File: src/rtl/main_circuit_pkg.sv
// Shared encodings and helpers for the parking/charging/storage fee block.
package main_circuit_pkg;

  typedef enum logic [2:0] {
    CODE_IDLE   = 3'b000,
    CODE_FEE1   = 3'b001,
    CODE_FEE2   = 3'b010,
    CODE_FEE3   = 3'b011,
    CODE_TOTAL  = 3'b100,
    CODE_PARK   = 3'b101,
    CODE_CHANGE = 3'b110,
    CODE_DIAG   = 3'b111
  } code_e;

  localparam logic [3:0] TEMP_LIMIT = 4'd12;

  function automatic logic [7:0] sat_add8(input logic [7:0] a, input logic [7:0] b);
    logic [8:0] s;
    s = {1'b0, a} + {1'b0, b};
    return s[8] ? 8'hFF : s[7:0];
  endfunction

  function automatic logic [7:0] bit_rev8(input logic [7:0] v);
    logic [7:0] r;
    for (int i = 0; i < 8; i++) r[i] = v[7-i];
    return r;
  endfunction

endpackage

File: src/rtl/main_circuit_tariff_calc.sv
// One fee term: rate picked by strict threshold compare, times quantity, plus surcharge (saturating).
module tariff_calc
  import main_circuit_pkg::*;
(
  input  logic [3:0] sel_value,
  input  logic [3:0] threshold,
  input  logic [3:0] price_high,
  input  logic [3:0] price_low,
  input  logic [3:0] qty,
  input  logic [7:0] additional,
  output logic [7:0] fee
);

  logic [3:0] rate;
  logic [7:0] product;

  // 4x4 product never exceeds 225, so only the surcharge add can overflow.
  assign rate    = (sel_value > threshold) ? price_high : price_low;
  assign product = {4'b0, rate} * {4'b0, qty};
  assign fee     = sat_add8(product, additional);

endmodule

File: src/rtl/main_circuit.sv
// Fee/payment/alarm block, all outputs registered (1-cycle latency, no backpressure).
// Define ALARM_LOCKOUT_EN to blank result and payment flags while any alarm is raised.
module main_circuit
  import main_circuit_pkg::*;
(
  input  logic       clk,
  input  logic       rst,
  input  logic [3:0] PRICE_1,
  input  logic [3:0] PRICE_2,
  input  logic [3:0] WEIGHT_THRESHOLD,
  input  logic [3:0] FAST_CHARGE_PRICE,
  input  logic [3:0] CHARGE_PRICE,
  input  logic [3:0] CHARGE_THRESHOLD,
  input  logic [3:0] HIGH_CAPACITY_PRICE,
  input  logic [3:0] SMALL_CAPACITY_PRICE,
  input  logic [3:0] CAPACITY_THRESHOLD,
  input  logic [3:0] PASSWORD,
  input  logic [3:0] WEIGHT,
  input  logic [3:0] temp,
  input  logic [7:0] firePosition,
  input  logic [3:0] duration,
  input  logic [3:0] power,
  input  logic [3:0] capacity,
  input  logic [3:0] user_password,
  input  logic [7:0] cash,
  input  logic [3:0] card_number,
  input  logic [7:0] PARK_SEQUENCE,
  input  logic [7:0] additional,
  input  logic [2:0] code,
  input  logic [3:0] hours,
  input  logic       reverse,
  output logic       password_matched,
  output logic       isPaidCash,
  output logic       isPaidCard,
  output logic [7:0] result,
  output logic [7:0] alarm_status
);

  logic [7:0] fee1, fee2, fee3, total, due;
  logic [7:0] result_n, alarm_n;
  logic       pm_n, cash_n, card_n, lock;

  tariff_calc u_fee1 (
    .sel_value(WEIGHT), .threshold(WEIGHT_THRESHOLD), .price_high(PRICE_2),
    .price_low(PRICE_1), .qty(hours), .additional(additional), .fee(fee1)
  );

  tariff_calc u_fee2 (
    .sel_value(power), .threshold(CHARGE_THRESHOLD), .price_high(FAST_CHARGE_PRICE),
    .price_low(CHARGE_PRICE), .qty(duration), .additional(additional), .fee(fee2)
  );

  tariff_calc u_fee3 (
    .sel_value(capacity), .threshold(CAPACITY_THRESHOLD), .price_high(HIGH_CAPACITY_PRICE),
    .price_low(SMALL_CAPACITY_PRICE), .qty(hours), .additional(additional), .fee(fee3)
  );

  assign total = sat_add8(sat_add8(fee1, fee2), fee3);

`ifdef ALARM_LOCKOUT_EN
  assign lock = |alarm_n;
`else
  assign lock = 1'b0;
`endif

  always_comb begin
    pm_n    = (user_password == PASSWORD);
    alarm_n = (temp >= TEMP_LIMIT) ? 8'hFF : firePosition;

    case (code_e'(code))
      CODE_FEE1:               due = fee1;
      CODE_FEE2:               due = fee2;
      CODE_FEE3:               due = fee3;
      CODE_TOTAL, CODE_CHANGE: due = total;
      default:                 due = 8'h00;
    endcase

    cash_n = (due != 8'h00) && (cash >= due);
    card_n = (due != 8'h00) && !cash_n && (card_number != 4'h0);

    case (code_e'(code))
      CODE_FEE1:   result_n = fee1;
      CODE_FEE2:   result_n = fee2;
      CODE_FEE3:   result_n = fee3;
      CODE_TOTAL:  result_n = total;
      CODE_PARK:   result_n = reverse ? bit_rev8(PARK_SEQUENCE) : PARK_SEQUENCE;
      CODE_CHANGE: result_n = (cash >= total) ? (cash - total) : 8'h00;
      CODE_DIAG:   result_n = {pm_n, |alarm_n, cash_n, card_n, 4'b0};
      default:     result_n = 8'h00;
    endcase

    // A wrong password (or an alarm lockout) hides everything except the alarm itself.
    if (!pm_n || lock) begin
      result_n = 8'h00;
      cash_n   = 1'b0;
      card_n   = 1'b0;
    end
  end

  always_ff @(posedge clk or posedge rst) begin
    if (rst) begin
      password_matched <= 1'b0;
      isPaidCash       <= 1'b0;
      isPaidCard       <= 1'b0;
      result           <= 8'h00;
      alarm_status     <= 8'h00;
    end else begin
      password_matched <= pm_n;
      isPaidCash       <= cash_n;
      isPaidCard       <= card_n;
      result           <= result_n;
      alarm_status     <= alarm_n;
    end
  end

endmodule

File: config.mk
export PLATFORM = ihp-sg13g2
export DESIGN_NAME = main_circuit
export DESIGN_NICKNAME = d
export VERILOG_FILES = /design/src/rtl/main_circuit_pkg.sv /design/src/rtl/main_circuit_tariff_calc.sv /design/src/rtl/main_circuit.sv
export SDC_FILE = /design/constraint.sdc
export NUM_CORES = 1
export LEC_CHECK = 0
export ABC_AREA = 0
export BUFFER_PORTS_ARGS = -buffer_cell sg13g2_buf_4
export CORE_MARGIN = 22
export CORE_UTILIZATION = 40
export CTS_CLUSTER_SIZE = 4
export DETAILED_ROUTE_END_ITERATION = 8
export MAX_ROUTING_LAYER = Metal4
export RECOVER_POWER = 25
export SLEW_MARGIN = 20
export SYNTH_ARGS = -nofsm -noshare
export SYNTH_HDL_FRONTEND = slang
export SYNTH_SLANG_ARGS = --single-unit
export TNS_END_PERCENT = 20
File: constraint.sdc
create_clock -name clk -period 6.1 [get_ports clk]
set_clock_uncertainty 0.2 [all_clocks]
set_input_delay 0.61 -clock clk [delete_from_list [all_inputs] [get_ports clk]]
set_output_delay 0.61 -clock clk [all_outputs]
set_load 0.01 [all_outputs]
File: ihp-sg13g2_excerpts/config.mk
# Excerpt of ihp-sg13g2/config.mk
# The design's config.mk overrides what is set with ?=.
export DONT_USE_CELLS += \
sg13g2_lgcp_1 \
sg13g2_sighold \
sg13g2_slgcp_1 \
sg13g2_dfrbp_2
export IO_PLACER_V ?= Metal2
export IO_PLACER_H ?= Metal3
export CORE_MARGIN ?= 17.5
export PLACE_DENSITY ?= 0.65
export MIN_ROUTING_LAYER    ?= Metal2
export MAX_ROUTING_LAYER    ?= Metal5
File: ihp-sg13g2_excerpts/tech.lef
# Excerpt of ihp-sg13g2/lef/sg13g2_tech.lef
LAYER Metal1
  TYPE ROUTING ;
  DIRECTION HORIZONTAL ;
  PITCH 0.42 ;
  WIDTH 0.16 ;
END Metal1
LAYER Metal2
  TYPE ROUTING ;
  DIRECTION VERTICAL ;
  PITCH 0.48 ;
  WIDTH 0.20 ;
END Metal2
LAYER Metal3
  TYPE ROUTING ;
  DIRECTION HORIZONTAL ;
  PITCH 0.42 ;
  WIDTH 0.20 ;
END Metal3
LAYER Metal4
  TYPE ROUTING ;
  DIRECTION VERTICAL ;
  PITCH 0.48 ;
  WIDTH 0.20 ;
END Metal4
LAYER Metal5
  TYPE ROUTING ;
  DIRECTION HORIZONTAL ;
  PITCH 0.42 ;
  WIDTH 0.20 ;
END Metal5
# Excerpt of ihp-sg13g2/lef/sg13g2_stdcell.lef
SITE CoreSite
  CLASS CORE ;
  SIZE 0.48 BY 3.78 ;
END CoreSite
File: ihp-sg13g2_excerpts/setRC.tcl
# Excerpt of ihp-sg13g2/setRC.tcl
# Resistance in kohm and capacitance in pF, per um of wire. Final timing uses extracted values instead.
set_layer_rc -layer Metal2 -resistance 2.53519E-03 -capacitance 1.69121E-04
set_layer_rc -layer Metal3 -resistance 1.54329E-03 -capacitance 1.82832E-04
set_layer_rc -layer Metal4 -resistance 6.31424E-04 -capacitance 1.66454E-04
set_layer_rc -layer Metal5 -resistance 6.84051E-04 -capacitance 8.57431E-05
set_wire_rc -signal -resistance 2.07259E-03 -capacitance 1.73072E-04
set_wire_rc -clock -resistance 2.48603E-03 -capacitance 1.44812E-04
File: ihp-sg13g2_excerpts/cells.lib
/* Excerpt of the cell library that the flow read, with its values unchanged. Cells: for some kinds
   of gate, the type with the most instances after synthesis of the first run. It also covers part
   of the worst setup path after layout of the first run. Delay tables are given for some arcs of
   that path, cut to the rows and columns near its slews and loads. Where several tables fit an
   arc's edges, the slowest sets its delay; tables that set no delay on this path are left out.
   Everything else is left out. */
/* ihp-sg13g2/lib/sg13g2_stdcell_typ_1p20V_25C.lib */
library (sg13g2_stdcell_typ_1p20V_25C) {
  delay_model : table_lookup;
  capacitive_load_unit (1,pf);
  leakage_power_unit : "1pW";
  time_unit : "1ns";
  voltage_unit : "1V";
  nom_temperature : 25;
  nom_voltage : 1.2;
  operating_conditions (sg13g2_stdcell_typ_1p20V_25C) {
    process : 1;
    temperature : 25;
    voltage : 1.2;
  }
  lu_table_template (TIMING_DELAY_7x7ds1) {
    variable_1 : input_net_transition;
    variable_2 : total_output_net_capacitance;
  }
  cell (sg13g2_a21oi_1) {
    area : 9.072;
    cell_leakage_power : 114.477;
    pin (Y) {
      direction : "output";
      function : "!((A1*A2)+B1)";
      max_capacitance : 0.3;
    }
    pin (A1) {
      direction : "input";
      capacitance : 0.00301392;
    }
    pin (A2) {
      direction : "input";
      capacitance : 0.00304949;
    }
    pin (B1) {
      direction : "input";
      capacitance : 0.00287829;
    }
  }
  cell (sg13g2_a221oi_1) {
    area : 14.5152;
    pin (Y) {
      direction : "output";
      function : "!((A1*A2)+(B1*B2)+C1)";
      max_capacitance : 0.3;
      timing () {
        related_pin : "B1";
        timing_sense : negative_unate;
        timing_type : combinational;
        when : "(A1 * !A2 * B2 * !C1)";
        cell_fall (TIMING_DELAY_7x7ds1) {
          index_1 ("0.0186, 0.0966");
          index_2 ("0.001, 0.0234");
          values ( \
            "0.0456987, 0.140543", \
            "0.0772352, 0.182867" \
          );
        }
      }
    }
    pin (A1) {
      direction : "input";
      capacitance : 0.00296655;
    }
    pin (A2) {
      direction : "input";
      capacitance : 0.00300247;
    }
    pin (B1) {
      direction : "input";
      capacitance : 0.00292453;
    }
    pin (B2) {
      direction : "input";
      capacitance : 0.00302059;
    }
    pin (C1) {
      direction : "input";
      capacitance : 0.0028559;
    }
  }
  cell (sg13g2_buf_2) {
    area : 9.072;
    pin (X) {
      direction : "output";
      function : "A";
      max_capacitance : 0.6;
      timing () {
        related_pin : "A";
        timing_sense : positive_unate;
        timing_type : combinational;
        cell_rise (TIMING_DELAY_7x7ds1) {
          index_1 ("0.0186, 0.0966, 0.174");
          index_2 ("0.001, 0.0468");
          values ( \
            "0.0560683, 0.126202", \
            "0.0935084, 0.164723", \
            "0.117733, 0.190429" \
          );
        }
      }
    }
    pin (A) {
      direction : "input";
      capacitance : 0.00261926;
    }
  }
  cell (sg13g2_mux2_1) {
    area : 18.144;
    pin (X) {
      direction : "output";
      function : "(!S*A0)+(S*A1)";
      max_capacitance : 0.3;
      timing () {
        related_pin : "S";
        timing_sense : negative_unate;
        timing_type : combinational;
        when : "(A0 * !A1)";
        cell_fall (TIMING_DELAY_7x7ds1) {
          index_1 ("0.0186, 0.0966, 0.174");
          index_2 ("0.001, 0.0234, 0.039");
          values ( \
            "0.138607, 0.204684, 0.240811", \
            "0.171992, 0.237997, 0.274246", \
            "0.193266, 0.259153, 0.295551" \
          );
        }
      }
    }
    pin (A0) {
      direction : "input";
      capacitance : 0.00278055;
    }
    pin (A1) {
      direction : "input";
      capacitance : 0.00288461;
    }
    pin (S) {
      direction : "input";
      capacitance : 0.00505031;
    }
  }
  cell (sg13g2_nand2_1) {
    area : 7.2576;
    cell_leakage_power : 81.2456;
    pin (Y) {
      direction : "output";
      function : "!(A*B)";
      max_capacitance : 0.3;
    }
    pin (A) {
      direction : "input";
      capacitance : 0.00288593;
    }
    pin (B) {
      direction : "input";
      capacitance : 0.00297812;
    }
  }
  cell (sg13g2_nand2b_2) {
    area : 14.5152;
    pin (Y) {
      direction : "output";
      function : "!(!A_N*B)";
      max_capacitance : 0.6;
      timing () {
        related_pin : "B";
        timing_sense : negative_unate;
        timing_type : combinational;
        cell_fall (TIMING_DELAY_7x7ds1) {
          index_1 ("0.0186, 0.0966");
          index_2 ("0.001, 0.0468");
          values ( \
            "0.0274965, 0.129096", \
            "0.0485484, 0.170376" \
          );
        }
      }
    }
    pin (A_N) {
      direction : "input";
      capacitance : 0.00219968;
    }
    pin (B) {
      direction : "input";
      capacitance : 0.00561566;
    }
  }
  cell (sg13g2_nor2_1) {
    area : 7.2576;
    cell_leakage_power : 82.9235;
    pin (Y) {
      direction : "output";
      function : "!(A+B)";
      max_capacitance : 0.3;
    }
    pin (A) {
      direction : "input";
      capacitance : 0.00304068;
    }
    pin (B) {
      direction : "input";
      capacitance : 0.00291906;
    }
  }
  cell (sg13g2_o21ai_1) {
    area : 9.072;
    cell_leakage_power : 126.64;
    pin (Y) {
      direction : "output";
      function : "!((A1+A2)*B1)";
      max_capacitance : 0.3;
    }
    pin (A1) {
      direction : "input";
      capacitance : 0.00337155;
    }
    pin (A2) {
      direction : "input";
      capacitance : 0.0033406;
    }
    pin (B1) {
      direction : "input";
      capacitance : 0.00320963;
    }
  }
}
# The excerpt's cells in the synthesized netlist of the first run
[synth_cell_usage]
columns = ["cell", "count", "total_area_um2"]
rows = [
  ["nand2_1", 165, 1197.5],
  ["o21ai_1", 136, 1233.8],
  ["nor2_1", 106, 769.3],
  ["a21oi_1", 100, 907.2],
  ["a221oi_1", 62, 899.9],
  ["mux2_1", 53, 961.6],
  ["buf_2", 49, 444.5],
  ["nand2b_2", 1, 14.5],
  ["other types (37)", 912, 11140.8],
  ["total", 1584, 17569.3],
]

# Cell delays on the worst setup path of the routed design of the first run
# Loads are pin plus wire capacitance. Wire resistance can move a delay away from a plain table lookup.
[layout_launch]
kind = "input port to flip-flop"
port_arrival_ns = 0.6100
[layout_arcs]
columns = ["cell", "arc", "edges", "wire_delay_in_ns", "input_transition_ns", "fanout", "output_load_pF", "arc_delay_ns"]
rows = [
  ["buf_4", "A to X", "rise to rise", 0.0001, 0.0002, 1, 0.0034, 0.0630],
  ["nor2b_2", "B_N to Y", "rise to rise", 0.0000, 0.0206, 2, 0.0080, 0.1002],
  ["a221oi_1", "B1 to Y", "rise to fall", 0.0000, 0.0501, 1, 0.0033, 0.0687],
  ["a221oi_1", "A2 to Y", "fall to rise", 0.0000, 0.0675, 1, 0.0039, 0.1639],
  ["buf_2", "A to X", "rise to rise", 0.0000, 0.1176, 8, 0.0438, 0.1660],
  ["buf_2", "A to X", "rise to rise", 0.0014, 0.0993, 5, 0.0273, 0.1352],
  ["mux2_1", "S to X", "rise to fall", 0.0001, 0.0666, 7, 0.0310, 0.2427],
  ["a221oi_1", "B2 to Y", "fall to rise", 0.0001, 0.1124, 2, 0.0077, 0.2015],
  ["a221oi_1", "A1 to Y", "rise to fall", 0.0000, 0.1690, 3, 0.0128, 0.1730],
  ["buf_1", "A to X", "fall to fall", 0.0001, 0.1362, 4, 0.0160, 0.1339],
  ["a21o_1", "A1 to X", "fall to fall", 0.0002, 0.0600, 3, 0.0105, 0.1351],
  ["a221oi_1", "A2 to Y", "fall to rise", 0.0000, 0.0494, 2, 0.0112, 0.2220],
  ["[10 not listed]", "--", "--", "--", "--", "--", "--", "--"],
  ["a21o_1", "A1 to X", "fall to fall", 0.0000, 0.0305, 2, 0.0110, 0.1249],
  ["nor4_2", "C to Y", "fall to rise", 0.0001, 0.0499, 4, 0.0208, 0.2198],
  ["o21ai_1", "A1 to Y", "rise to fall", 0.0003, 0.2258, 3, 0.0156, 0.1784],
  ["a21oi_2", "A1 to Y", "fall to rise", 0.0002, 0.1286, 3, 0.0158, 0.1208],
  ["nand2b_2", "B to Y", "rise to fall", 0.0002, 0.0918, 2, 0.0112, 0.0742],
  ["a221oi_1", "A1 to Y", "fall to rise", 0.0001, 0.0559, 1, 0.0033, 0.1407],
  ["buf_2", "A to X", "rise to rise", 0.0000, 0.1120, 5, 0.0233, 0.1329],
  ["buf_1", "A to X", "rise to rise", 0.0005, 0.0594, 1, 0.0044, 0.0772],
  ["o21ai_1", "A2 to Y", "rise to fall", 0.0000, 0.0290, 1, 0.0081, 0.0727],
  ["a21oi_2", "A2 to Y", "fall to rise", 0.0001, 0.0893, 5, 0.0280, 0.1580],
  ["o21ai_1", "A1 to Y", "rise to fall", 0.0004, 0.1407, 1, 0.0041, 0.0981],
  ["a21o_1", "A1 to X", "fall to fall", 0.0000, 0.0615, 1, 0.0035, 0.1155],
]
[layout_path_end]
arrival_ns = 5.5378
required_time_ns = 5.9201
slack_ns = 0.3823

==> flow_summary_export.csv, run 1 <==
group,metric,value,unit
status,outcome,"completed",
timing,setup_viol,0,
floorplanning,fp.dieArea,64300,um^2
logic_synthesis,synth_xor_area_share,8.92,%
setup_path,cp_common_cell,"a221oi_1",
timing,slew_viol_final,0,
logic_synthesis,syn_nets,1694,
grt,grt_use_total,11.3,%
grt,grt_max_degree,9,
timing,relSlewSlack,77.0,%
placement,placed_cells,1600,
setup_path,crit_path_max_incr_delay,0.25,ns
floorplanning,start_util,40.4,%
logic_synthesis,netlist_area,17600,um^2
placement,hpwl,34700,um
grt,grt_overflow,0,
placement,globalplace.congestion,0.731,
grt,grt_pass1_vias,10500,
grt,antenna_found_initial,0,
routing,first_iter_violations,627,
logic_synthesis,ys_seq_elements,19,
floorplanning,dieWidth,254,um
logic_synthesis,synth_cell_type_count,45,
cells_and_area,diodes,0,
cells_and_area,final_net_count,1744,
cells_and_area,fin_util,41.1,%
cells_and_area,area_growth,1.71,%
floorplanning,ioPinCount,129,
setup_path,slowest_stage,"a221oi_1",
timing,hold_violations,0,
routing,wl_per_cell,25.0,um
logic_synthesis,synth_top_cell_by_area,"o21ai_1",
routing,drc,0,
pwr,peakVddDrop,2870,uV
floorplanning,rows,55,
logic_synthesis,ys_seq_area_share,5.30,%
clock_network,cts_buffers,5,
logic_synthesis,synth_area_leaders,"o21ai_1 (7.0%), xnor2_1 (7.0%), nand2_1 (6.8%), mux2_1 (5.5%), dfrbpq_1 (5.3%)",
routing,via_per_inst,6.70,
pwr,power,1770,uW
worst_hold_path,hp-class,"input port to register",
timing,tightest_slew,0.576,ns
routing,ant_nets,0,
timing,max_freq,175,MHz
logic_synthesis,muxShareOfSynthArea,7.95,%
floorplanning,fp.coreArea,43500,um^2
floorplanning,dieHeight,254,um
job,maxCapViolations,0,
floorplanning,taps,0,
cells_and_area,layout_commonest_cell,"nand2_1",
setup_path,setup.worst_path.start_class,"input port",
clock_network,cts_root_buf,"buf_8",
clock_network,cts_buffer_depth,2,
clock_network,cts_tree,"done",
setup_path,critPathMaxFanout,8,
logic_synthesis,postSynthCellCount,1584,
logic_synthesis,synth_top_area_share,7.02,%
timing,final.min_clock_period,5.72,ns
cells_and_area,fillers,2963,
routing,vias,10900,
cells_and_area,drive_gt1_share,12.9,%
pwr,leakage,1.66,uW
pwr,powerDensity,98.9,nW/um^2
clock_network,cts_num_sinks,19,
setup_path,crit_required,5.92,ns
setup_path,end_kind,"register",
logic_synthesis,yosysWarnings,1,
logic_synthesis,synth_comb_area_leader,"simple AND/OR/NAND/NOR gates",
setup_path,crit_arrival,5.54,ns
routing,wirelength,40900,um
placement,portBuffers,126,
logic_synthesis,synth-simple-area-share,36.0,%
clock_network,hold_buffers,0,
cells_and_area,fin_cells,1633,
setup_path,worstSetupPathType,"input port to register",
timing,period_share,93.7,%
timing,drv_fanout,0,
logic_synthesis,avgSynthCellArea,11.1,um^2
clock_network,htreeDepth,2,
routing,drtPass1Iterations,5,
grt,grt_pass1_wl,65800,um
cells_and_area,layout_common_cells,"nand2_1 (164), o21ai_1 (136), buf_1 (124), buf_4 (122), nor2_1 (106)",
clock_network,clkTransAtPathRegs,0.02,ns
timing,rsz0062_at_grt,"true",
logic_synthesis,synth_compound_area_share,24.4,%
[cell type report]
class	count	area [um^2]	area share, %
Clock buffer	5	118	0.660
Clock inverter	1	5.44	0.0305
Timing Repair Buffer	261	2820	15.8
Inverter	68	397	2.22
Sequential cell	19	931	5.21
Multi-Input combinational cell	1279	13600	76.1
[logic make-up after synthesis]
family / count (synthesis)
buf+inv: 286
simple gates: 698
flops: 19
mux: 73
xor+xnor: 108
compound gates: 400
[per-stage QoR]
stage / TNS, ns / worst slack [ns] / instance area [um^2] / hold WS (ns)
floorplan: 0 / 0.871 / 17600 / 0.507
global placement: 0 / 0.168 / 17500 / 0.575
detailed placement: 0 / 0.0715 / 17500 / 0.576
CTS: 0 / 0.204 / 17700 / 0.431
global route: -0.229 / -0.0572 / 17900 / 0.428
finish: 0 / 0.382 / 17900 / 0.435
[report_power, final]
part | switching, uW | internal (uW) | total [uW]
Clock | 29.6 | 60.7 | 91.7
Sequential | 1.13 | 173 | 175
Combinational | 889 | 612 | 1500
Total | 920 | 847 | 1770
[metal layers]
metal	track usage (%)	up-vias	wire [um]
Metal1	-	5579	-
Metal2	20.1	4982	20200
Metal3	13.2	383	18800
Metal4	0.122	0	1890
Metal5	-	-	0
[cell usage after synthesis, drive strengths merged]
cell type and count:
or4 4, nand3 76, xor2 23, a21o 53, xnor2 85, nor3 47, buf 218, or2 26
a22oi 37, nand3b 15, and3 30, mux2 71, nand4 28, inv 68, nor2b 25, and4 9
and2 62, a21oi 112, nor2 111, nor4 28, a221oi 62, nand2 172, dfrbpq 19, or3 14
o21ai 136, mux4 2, nand2b 51
[repair_timing]
item / in CTS / in global routing
setup buffers: 0 / 27
resized for setup: 0 / 4
setup endpoints to repair: 0 / 10
hold endpoints to repair: 0 / 0
[critical path: cells and delay by family]
kind / cells / cell delay, ns
buffers and inverters: 7 / 0.83
multiplexers: 1 / 0.24
XOR/XNOR: 1 / 0.16
AND/OR/NAND/NOR: 7 / 1.02
AO/OA/AOI/OAI: 18 / 2.67
[path summary, 6_finish.rpt]
kind                       slack [ns]               end  cells after the start            start
max                              0.38         result[3]                     34         power[0]
min                              0.43   alarm_status[4]                      2  firePosition[4]
max in group asynchronous        4.73   alarm_status[2]                      3              rst
min in group asynchronous        0.70  password_matched                      2              rst
[state kept, by name (all words and copies together) (netlist names)]
name              count
result                8
isPaidCash            1
alarm_status          8
password_matched      1
isPaidCard            1
Power figures use the tool's default switching activity.
==> run 2: changes to the inputs <==
==> constraint.sdc (replaced) <==
create_clock -name clk -period 6.1 [get_ports clk]
set_clock_uncertainty 0.2 [all_clocks]
set_input_delay 0.305 -clock clk [delete_from_list [all_inputs] [get_ports clk]]
set_output_delay 0.305 -clock clk [all_outputs]
set_load 0.01 [all_outputs]
==> flow_summary_export.csv, run 2 (synthesis gave the netlist of run 1 again) <==
group,metric,value,unit
setup_path,crit_required,5.92,ns
grt,grt_max_degree,9,
pwr,leakage,1.68,uW
routing,via_per_inst,6.86,
cells_and_area,multiInputGateArea,13600,um^2
placement,placed_cells,1585,
grt,grt_pass1_vias,10600,
floorplanning,dieHeight,254,um
placement,portBuffers,126,
setup_path,slowest_stage,"xnor2_1",
status,outcome,"completed",
routing,wirelength,40800,um
timing,final.min_clock_period,5.66,ns
clock_network,htreeDepth,2,
cells_and_area,final_net_count,1714,
routing,ant_nets,0,
timing,setup_viol,0,
setup_path,crit_arrival,5.48,ns
floorplanning,taps,0,
setup_path,cp_common_cell,"a221oi_1",
cells_and_area,fin_cells,1603,
timing,drv_fanout,0,
clock_network,cts_tree,"done",
cells_and_area,area_growth,0.454,%
job,maxCapViolations,0,
clock_network,cts_resized,0,
timing,hold_violations,0,
cells_and_area,diodes,0,
cells_and_area,seqCellArea,931,um^2
cells_and_area,top_regs,"alarm_status: 8 flops, result: 8 flops",
timing,slew_viol_final,0,
floorplanning,dieWidth,254,um
grt,grt_overflow,0,
worst_hold_path,hp-class,"input port to register",
cells_and_area,drive_gt1_share,12.5,%
floorplanning,start_util,40.4,%
floorplanning,ioPinCount,129,
setup_path,end_kind,"register",
routing,vias,11000,
setup_path,crit_path_max_incr_delay,0.30,ns
clock_network,cts_buffer_depth,2,
timing,tightest_slew,0.562,ns
clock_network,cts_num_sinks,19,
grt,antenna_found_initial,0,
routing,wl_per_cell,25.5,um
setup_path,critPathMaxFanout,7,
placement,hpwl,34600,um
floorplanning,rows,55,
setup_path,worstSetupPathType,"input port to register",
clock_network,cts_root_buf,"buf_8",
floorplanning,fp.coreArea,43500,um^2
timing,max_freq,177,MHz
setup_path,setup.worst_path.start_class,"input port",
grt,grt_pass1_wl,65000,um
timing,setup_slack,0.441,ns
routing,first_iter_violations,622,
cells_and_area,layout_commonest_cell,"nand2_1",
placement,globalplace.congestion,0.736,
clock_network,cts_buffers,5,
timing,setup_tns,0,ns
timing,relSlewSlack,77.6,%
timing,rsz0062_at_grt,"false",
routing,drc,0,
cells_and_area,layout_common_cells,"nand2_1 (165), o21ai_1 (136), buf_4 (122), nor2_1 (106)",
pwr,peakVddDrop,3730,uV
placement,dp_slack,0.123,ns
pwr,powerDensity,99.2,nW/um^2
grt,grt_use_total,11.2,%
clock_network,clkTransAtPathRegs,0.02,ns
routing,drtPass1Iterations,4,
cells_and_area,fillers,2924,
timing,period_share,92.8,%
floorplanning,fp.dieArea,64300,um^2
run 2: changes by cell type in the layout (fill, tap and decap cells not counted), sizes merged:
cell         previous run  this run
buf                   263       232
dlygate4sd2             3         4
run 2: worst paths after layout:
path	startpoint	to	slack [ns]	cells after the start
min in group asynchronous	rst	isPaidCard	0.40	2
max in group asynchronous	rst	alarm_status[5]	5.01	3
hold / removal	firePosition[0]	alarm_status[0]	0.13	2
setup / recovery	power[0]	result[5]	0.44	34
run 2: where the power goes:
part / total, uW / internal, uW / switching, uW
Clock: 95.1 / 60.8 / 32.9
Sequential: 175 / 173 / 1.10
Combinational: 1480 / 591 / 890
run 2: critical path, delay by kind of cell:
family	cells	cell delay, ns
compound gates	16	2.22
simple gates	8	1.33
buf+inv	7	0.92
xor+xnor	2	0.51
mux	1	0.20
run 2: per-layer routing:
metal	global-route usage (%)	vias up	wire length (um)
Metal5	-	-	0
Metal4	0.0743	0	1480
Metal3	13.1	325	19100
Metal2	19.8	5157	20300
Metal1	-	5513	-
run 2: area by class of cell:
type,instances,area share [%]
inverter,68,2.25
multi-input combinational,1279,77.0
timing repair buffer,231,14.8
clock inverter,1,0.0308
clock buffer,5,0.668
sequential,19,5.27
run 2: stage by stage:
step / util (%) / hold WS [ns] / total power (uW) / cell area, um^2
final: 40.6 / 0.128 / 1750 / 17700
after global routing: 40.6 / 0.118 / 1900 / 17700
after CTS: 40.4 / 0.124 / 1710 / 17600
after detailed placement: 40.1 / 0.273 / 1610 / 17400
after global placement: 40.1 / 0.269 / 1580 / 17400
after floorplan: - / 0.202 / 1510 / 17600
run 2: timing repair:
action                                  in CTS  in global routing
setup buffers                                0                 12
endpoints found under the hold margin        0                  0
hold buffers                                 0                  0
endpoints found under the setup margin       0                  9
==> run 3: changes to the inputs <==
Settings changed: CORE_MARGIN 22 to 18.
==> flow_summary_export.csv, run 3 (synthesis gave the netlist of run 1 again) <==
group,metric,value,unit
routing,first_iter_violations,600,
floorplanning,rows,55,
placement,placed_cells,1585,
routing,via_per_inst,6.77,
pwr,p_int,820,uW
pwr,power_frac_comb,84.6,%
status,outcome,"completed",
setup_path,crit_path_max_incr_delay,0.27,ns
pwr,pwr-share-seq,10.1,%
setup_path,crit_arrival,5.51,ns
routing,ant_nets,0,
placement,portBuffers,126,
floorplanning,dieHeight,246,um
cells_and_area,fin_cells,1598,
routing,drtPass1Iterations,5,
setup_path,end_kind,"register",
job,maxCapViolations,0,
setup_path,crit_required,5.92,ns
timing,setup_viol,0,
setup_path,setup.worst_path.start_class,"input port",
setup_path,worstSetupPathType,"input port to register",
routing,wirelength,40000,um
clock_network,cts_root_buf,"buf_8",
setup_path,crit_start,"power[0]",
cells_and_area,final_net_count,1709,
cells_and_area,drive_gt1_share,12.4,%
pwr,peakVddDrop,5270,uV
clock_network,clkTransAtPathRegs,0.02,ns
timing,period_share,93.2,%
timing,final.min_clock_period,5.69,ns
grt,antenna_found_initial,0,
worst_hold_path,hp-class,"input port to register",
pwr,powerDensity,98.2,nW/um^2
grt,grt_max_degree,9,
clock_network,cts_buffers,5,
setup_path,critPathMaxFanout,8,
routing,wl_per_cell,25.0,um
timing,slew_viol_final,0,
clock_network,hold_buffers,0,
cells_and_area,fin_util,40.5,%
setup_path,cp_common_cell,"a221oi_1",
cells_and_area,top_regs,"alarm_status: 8 flops, result: 8 flops",
cells_and_area,area_growth,0.217,%
worst_hold_path,hp-start,"firePosition[5]",
timing,tightest_slew,0.572,ns
clock_network,cts_buffer_depth,2,
placement,globalplace.congestion,0.702,
timing,relSlewSlack,77.2,%
routing,vias,10800,
timing,drv_fanout,0,
cells_and_area,diodes,0,
pwr,pwr-share-clk,5.4,%
grt,grt_pass1_wl,64000,um
pwr,p_switching,907,uW
floorplanning,dieWidth,246,um
placement,hpwl,33700,um
floorplanning,fp.coreArea,43500,um^2
floorplanning,start_util,40.4,%
placement,placed_cell_area,17400,um^2
cells_and_area,layout_common_cells,"nand2_1 (165), o21ai_1 (136), buf_4 (122), nor2_1 (106), a21oi_1 (100)",
cells_and_area,layout_commonest_cell,"nand2_1",
timing,hold_violations,0,
grt,grt_use_total,11.6,%
clock_network,htreeDepth,2,
floorplanning,ioPinCount,129,
pwr,switching_share,52.4,%
routing,drc,0,
floorplanning,taps,0,
grt,grt_overflow,0,
pwr,leakage,1.68,uW
setup_path,slowest_stage,"mux2_2",
floorplanning,fp.dieArea,60300,um^2
timing,max_freq,176,MHz
cells_and_area,design_area,17600,um^2
clock_network,cts_num_sinks,19,
grt,grt_pass1_vias,10400,
clock_network,cts_tree,"done",
run 3: cell types whose count changed in the layout (fill, tap and decap cells not counted), sizes merged:
cell | before | now
buf | 232 | 227
run 3: final timing paths:
check	cells after the start	to
worst max-delay path	32	result[3]
worst min-delay path	2	alarm_status[5]
max in group asynchronous	3	isPaidCard
min in group asynchronous	2	result[1]
run 3: per-layer routing:
layer	vias up	wire length, um	track usage (%)
Metal1	5498	-	-
Metal2	4991	19600	20.6
Metal3	332	18700	13.6
Metal4	0	1710	0.00718
Metal5	-	0	-
run 3: critical path, delay by kind of cell:
family / cells / cell delay, ns
and+or+nand+nor: 7 / 0.99
muxes: 1 / 0.27
AOI/OAI and AO/OA: 19 / 3.15
buffers and inverters: 5 / 0.77
run 3: final cells by class:
type                            instances  area (um^2)
Inverter                               68          397
Sequential cell                        19          931
Clock buffer                            5          118
Clock inverter                          1         5.44
Multi-Input combinational cell       1279        13600
Fill cell                            2924        25900
Timing Repair Buffer                  226         2570
run 3: power groups by stage:
| stage | Clock, uW | Sequential, uW | Combinational [uW] |
|---|---|---|---|
| after floorplan | 0 | 177 | 1330 |
| after global placement | 0 | 176 | 1400 |
| after detailed placement | 0 | 176 | 1420 |
| after CTS | 92.8 | 175 | 1430 |
| after global routing | 98.3 | 175 | 1600 |
| final | 92.5 | 175 | 1460 |
run 3: through the flow:
stage / TNS, ns / hold WS, ns / setup slack, ns / power, uW
after CTS: 0 / 0.128 / 0.386 / 1700
after floorplan: 0 / 0.202 / 1.18 / 1510
after global routing: -0.0265 / 0.125 / -0.0153 / 1870
after detailed placement: 0 / 0.272 / 0.253 / 1600
after global placement: 0 / 0.270 / 0.336 / 1580
final: 0 / 0.129 / 0.415 / 1730
run 3: repair_timing:
item,in CTS,in global routing
gates resized for setup,0,0
setup buffers,0,7
endpoints found under the setup margin,0,8
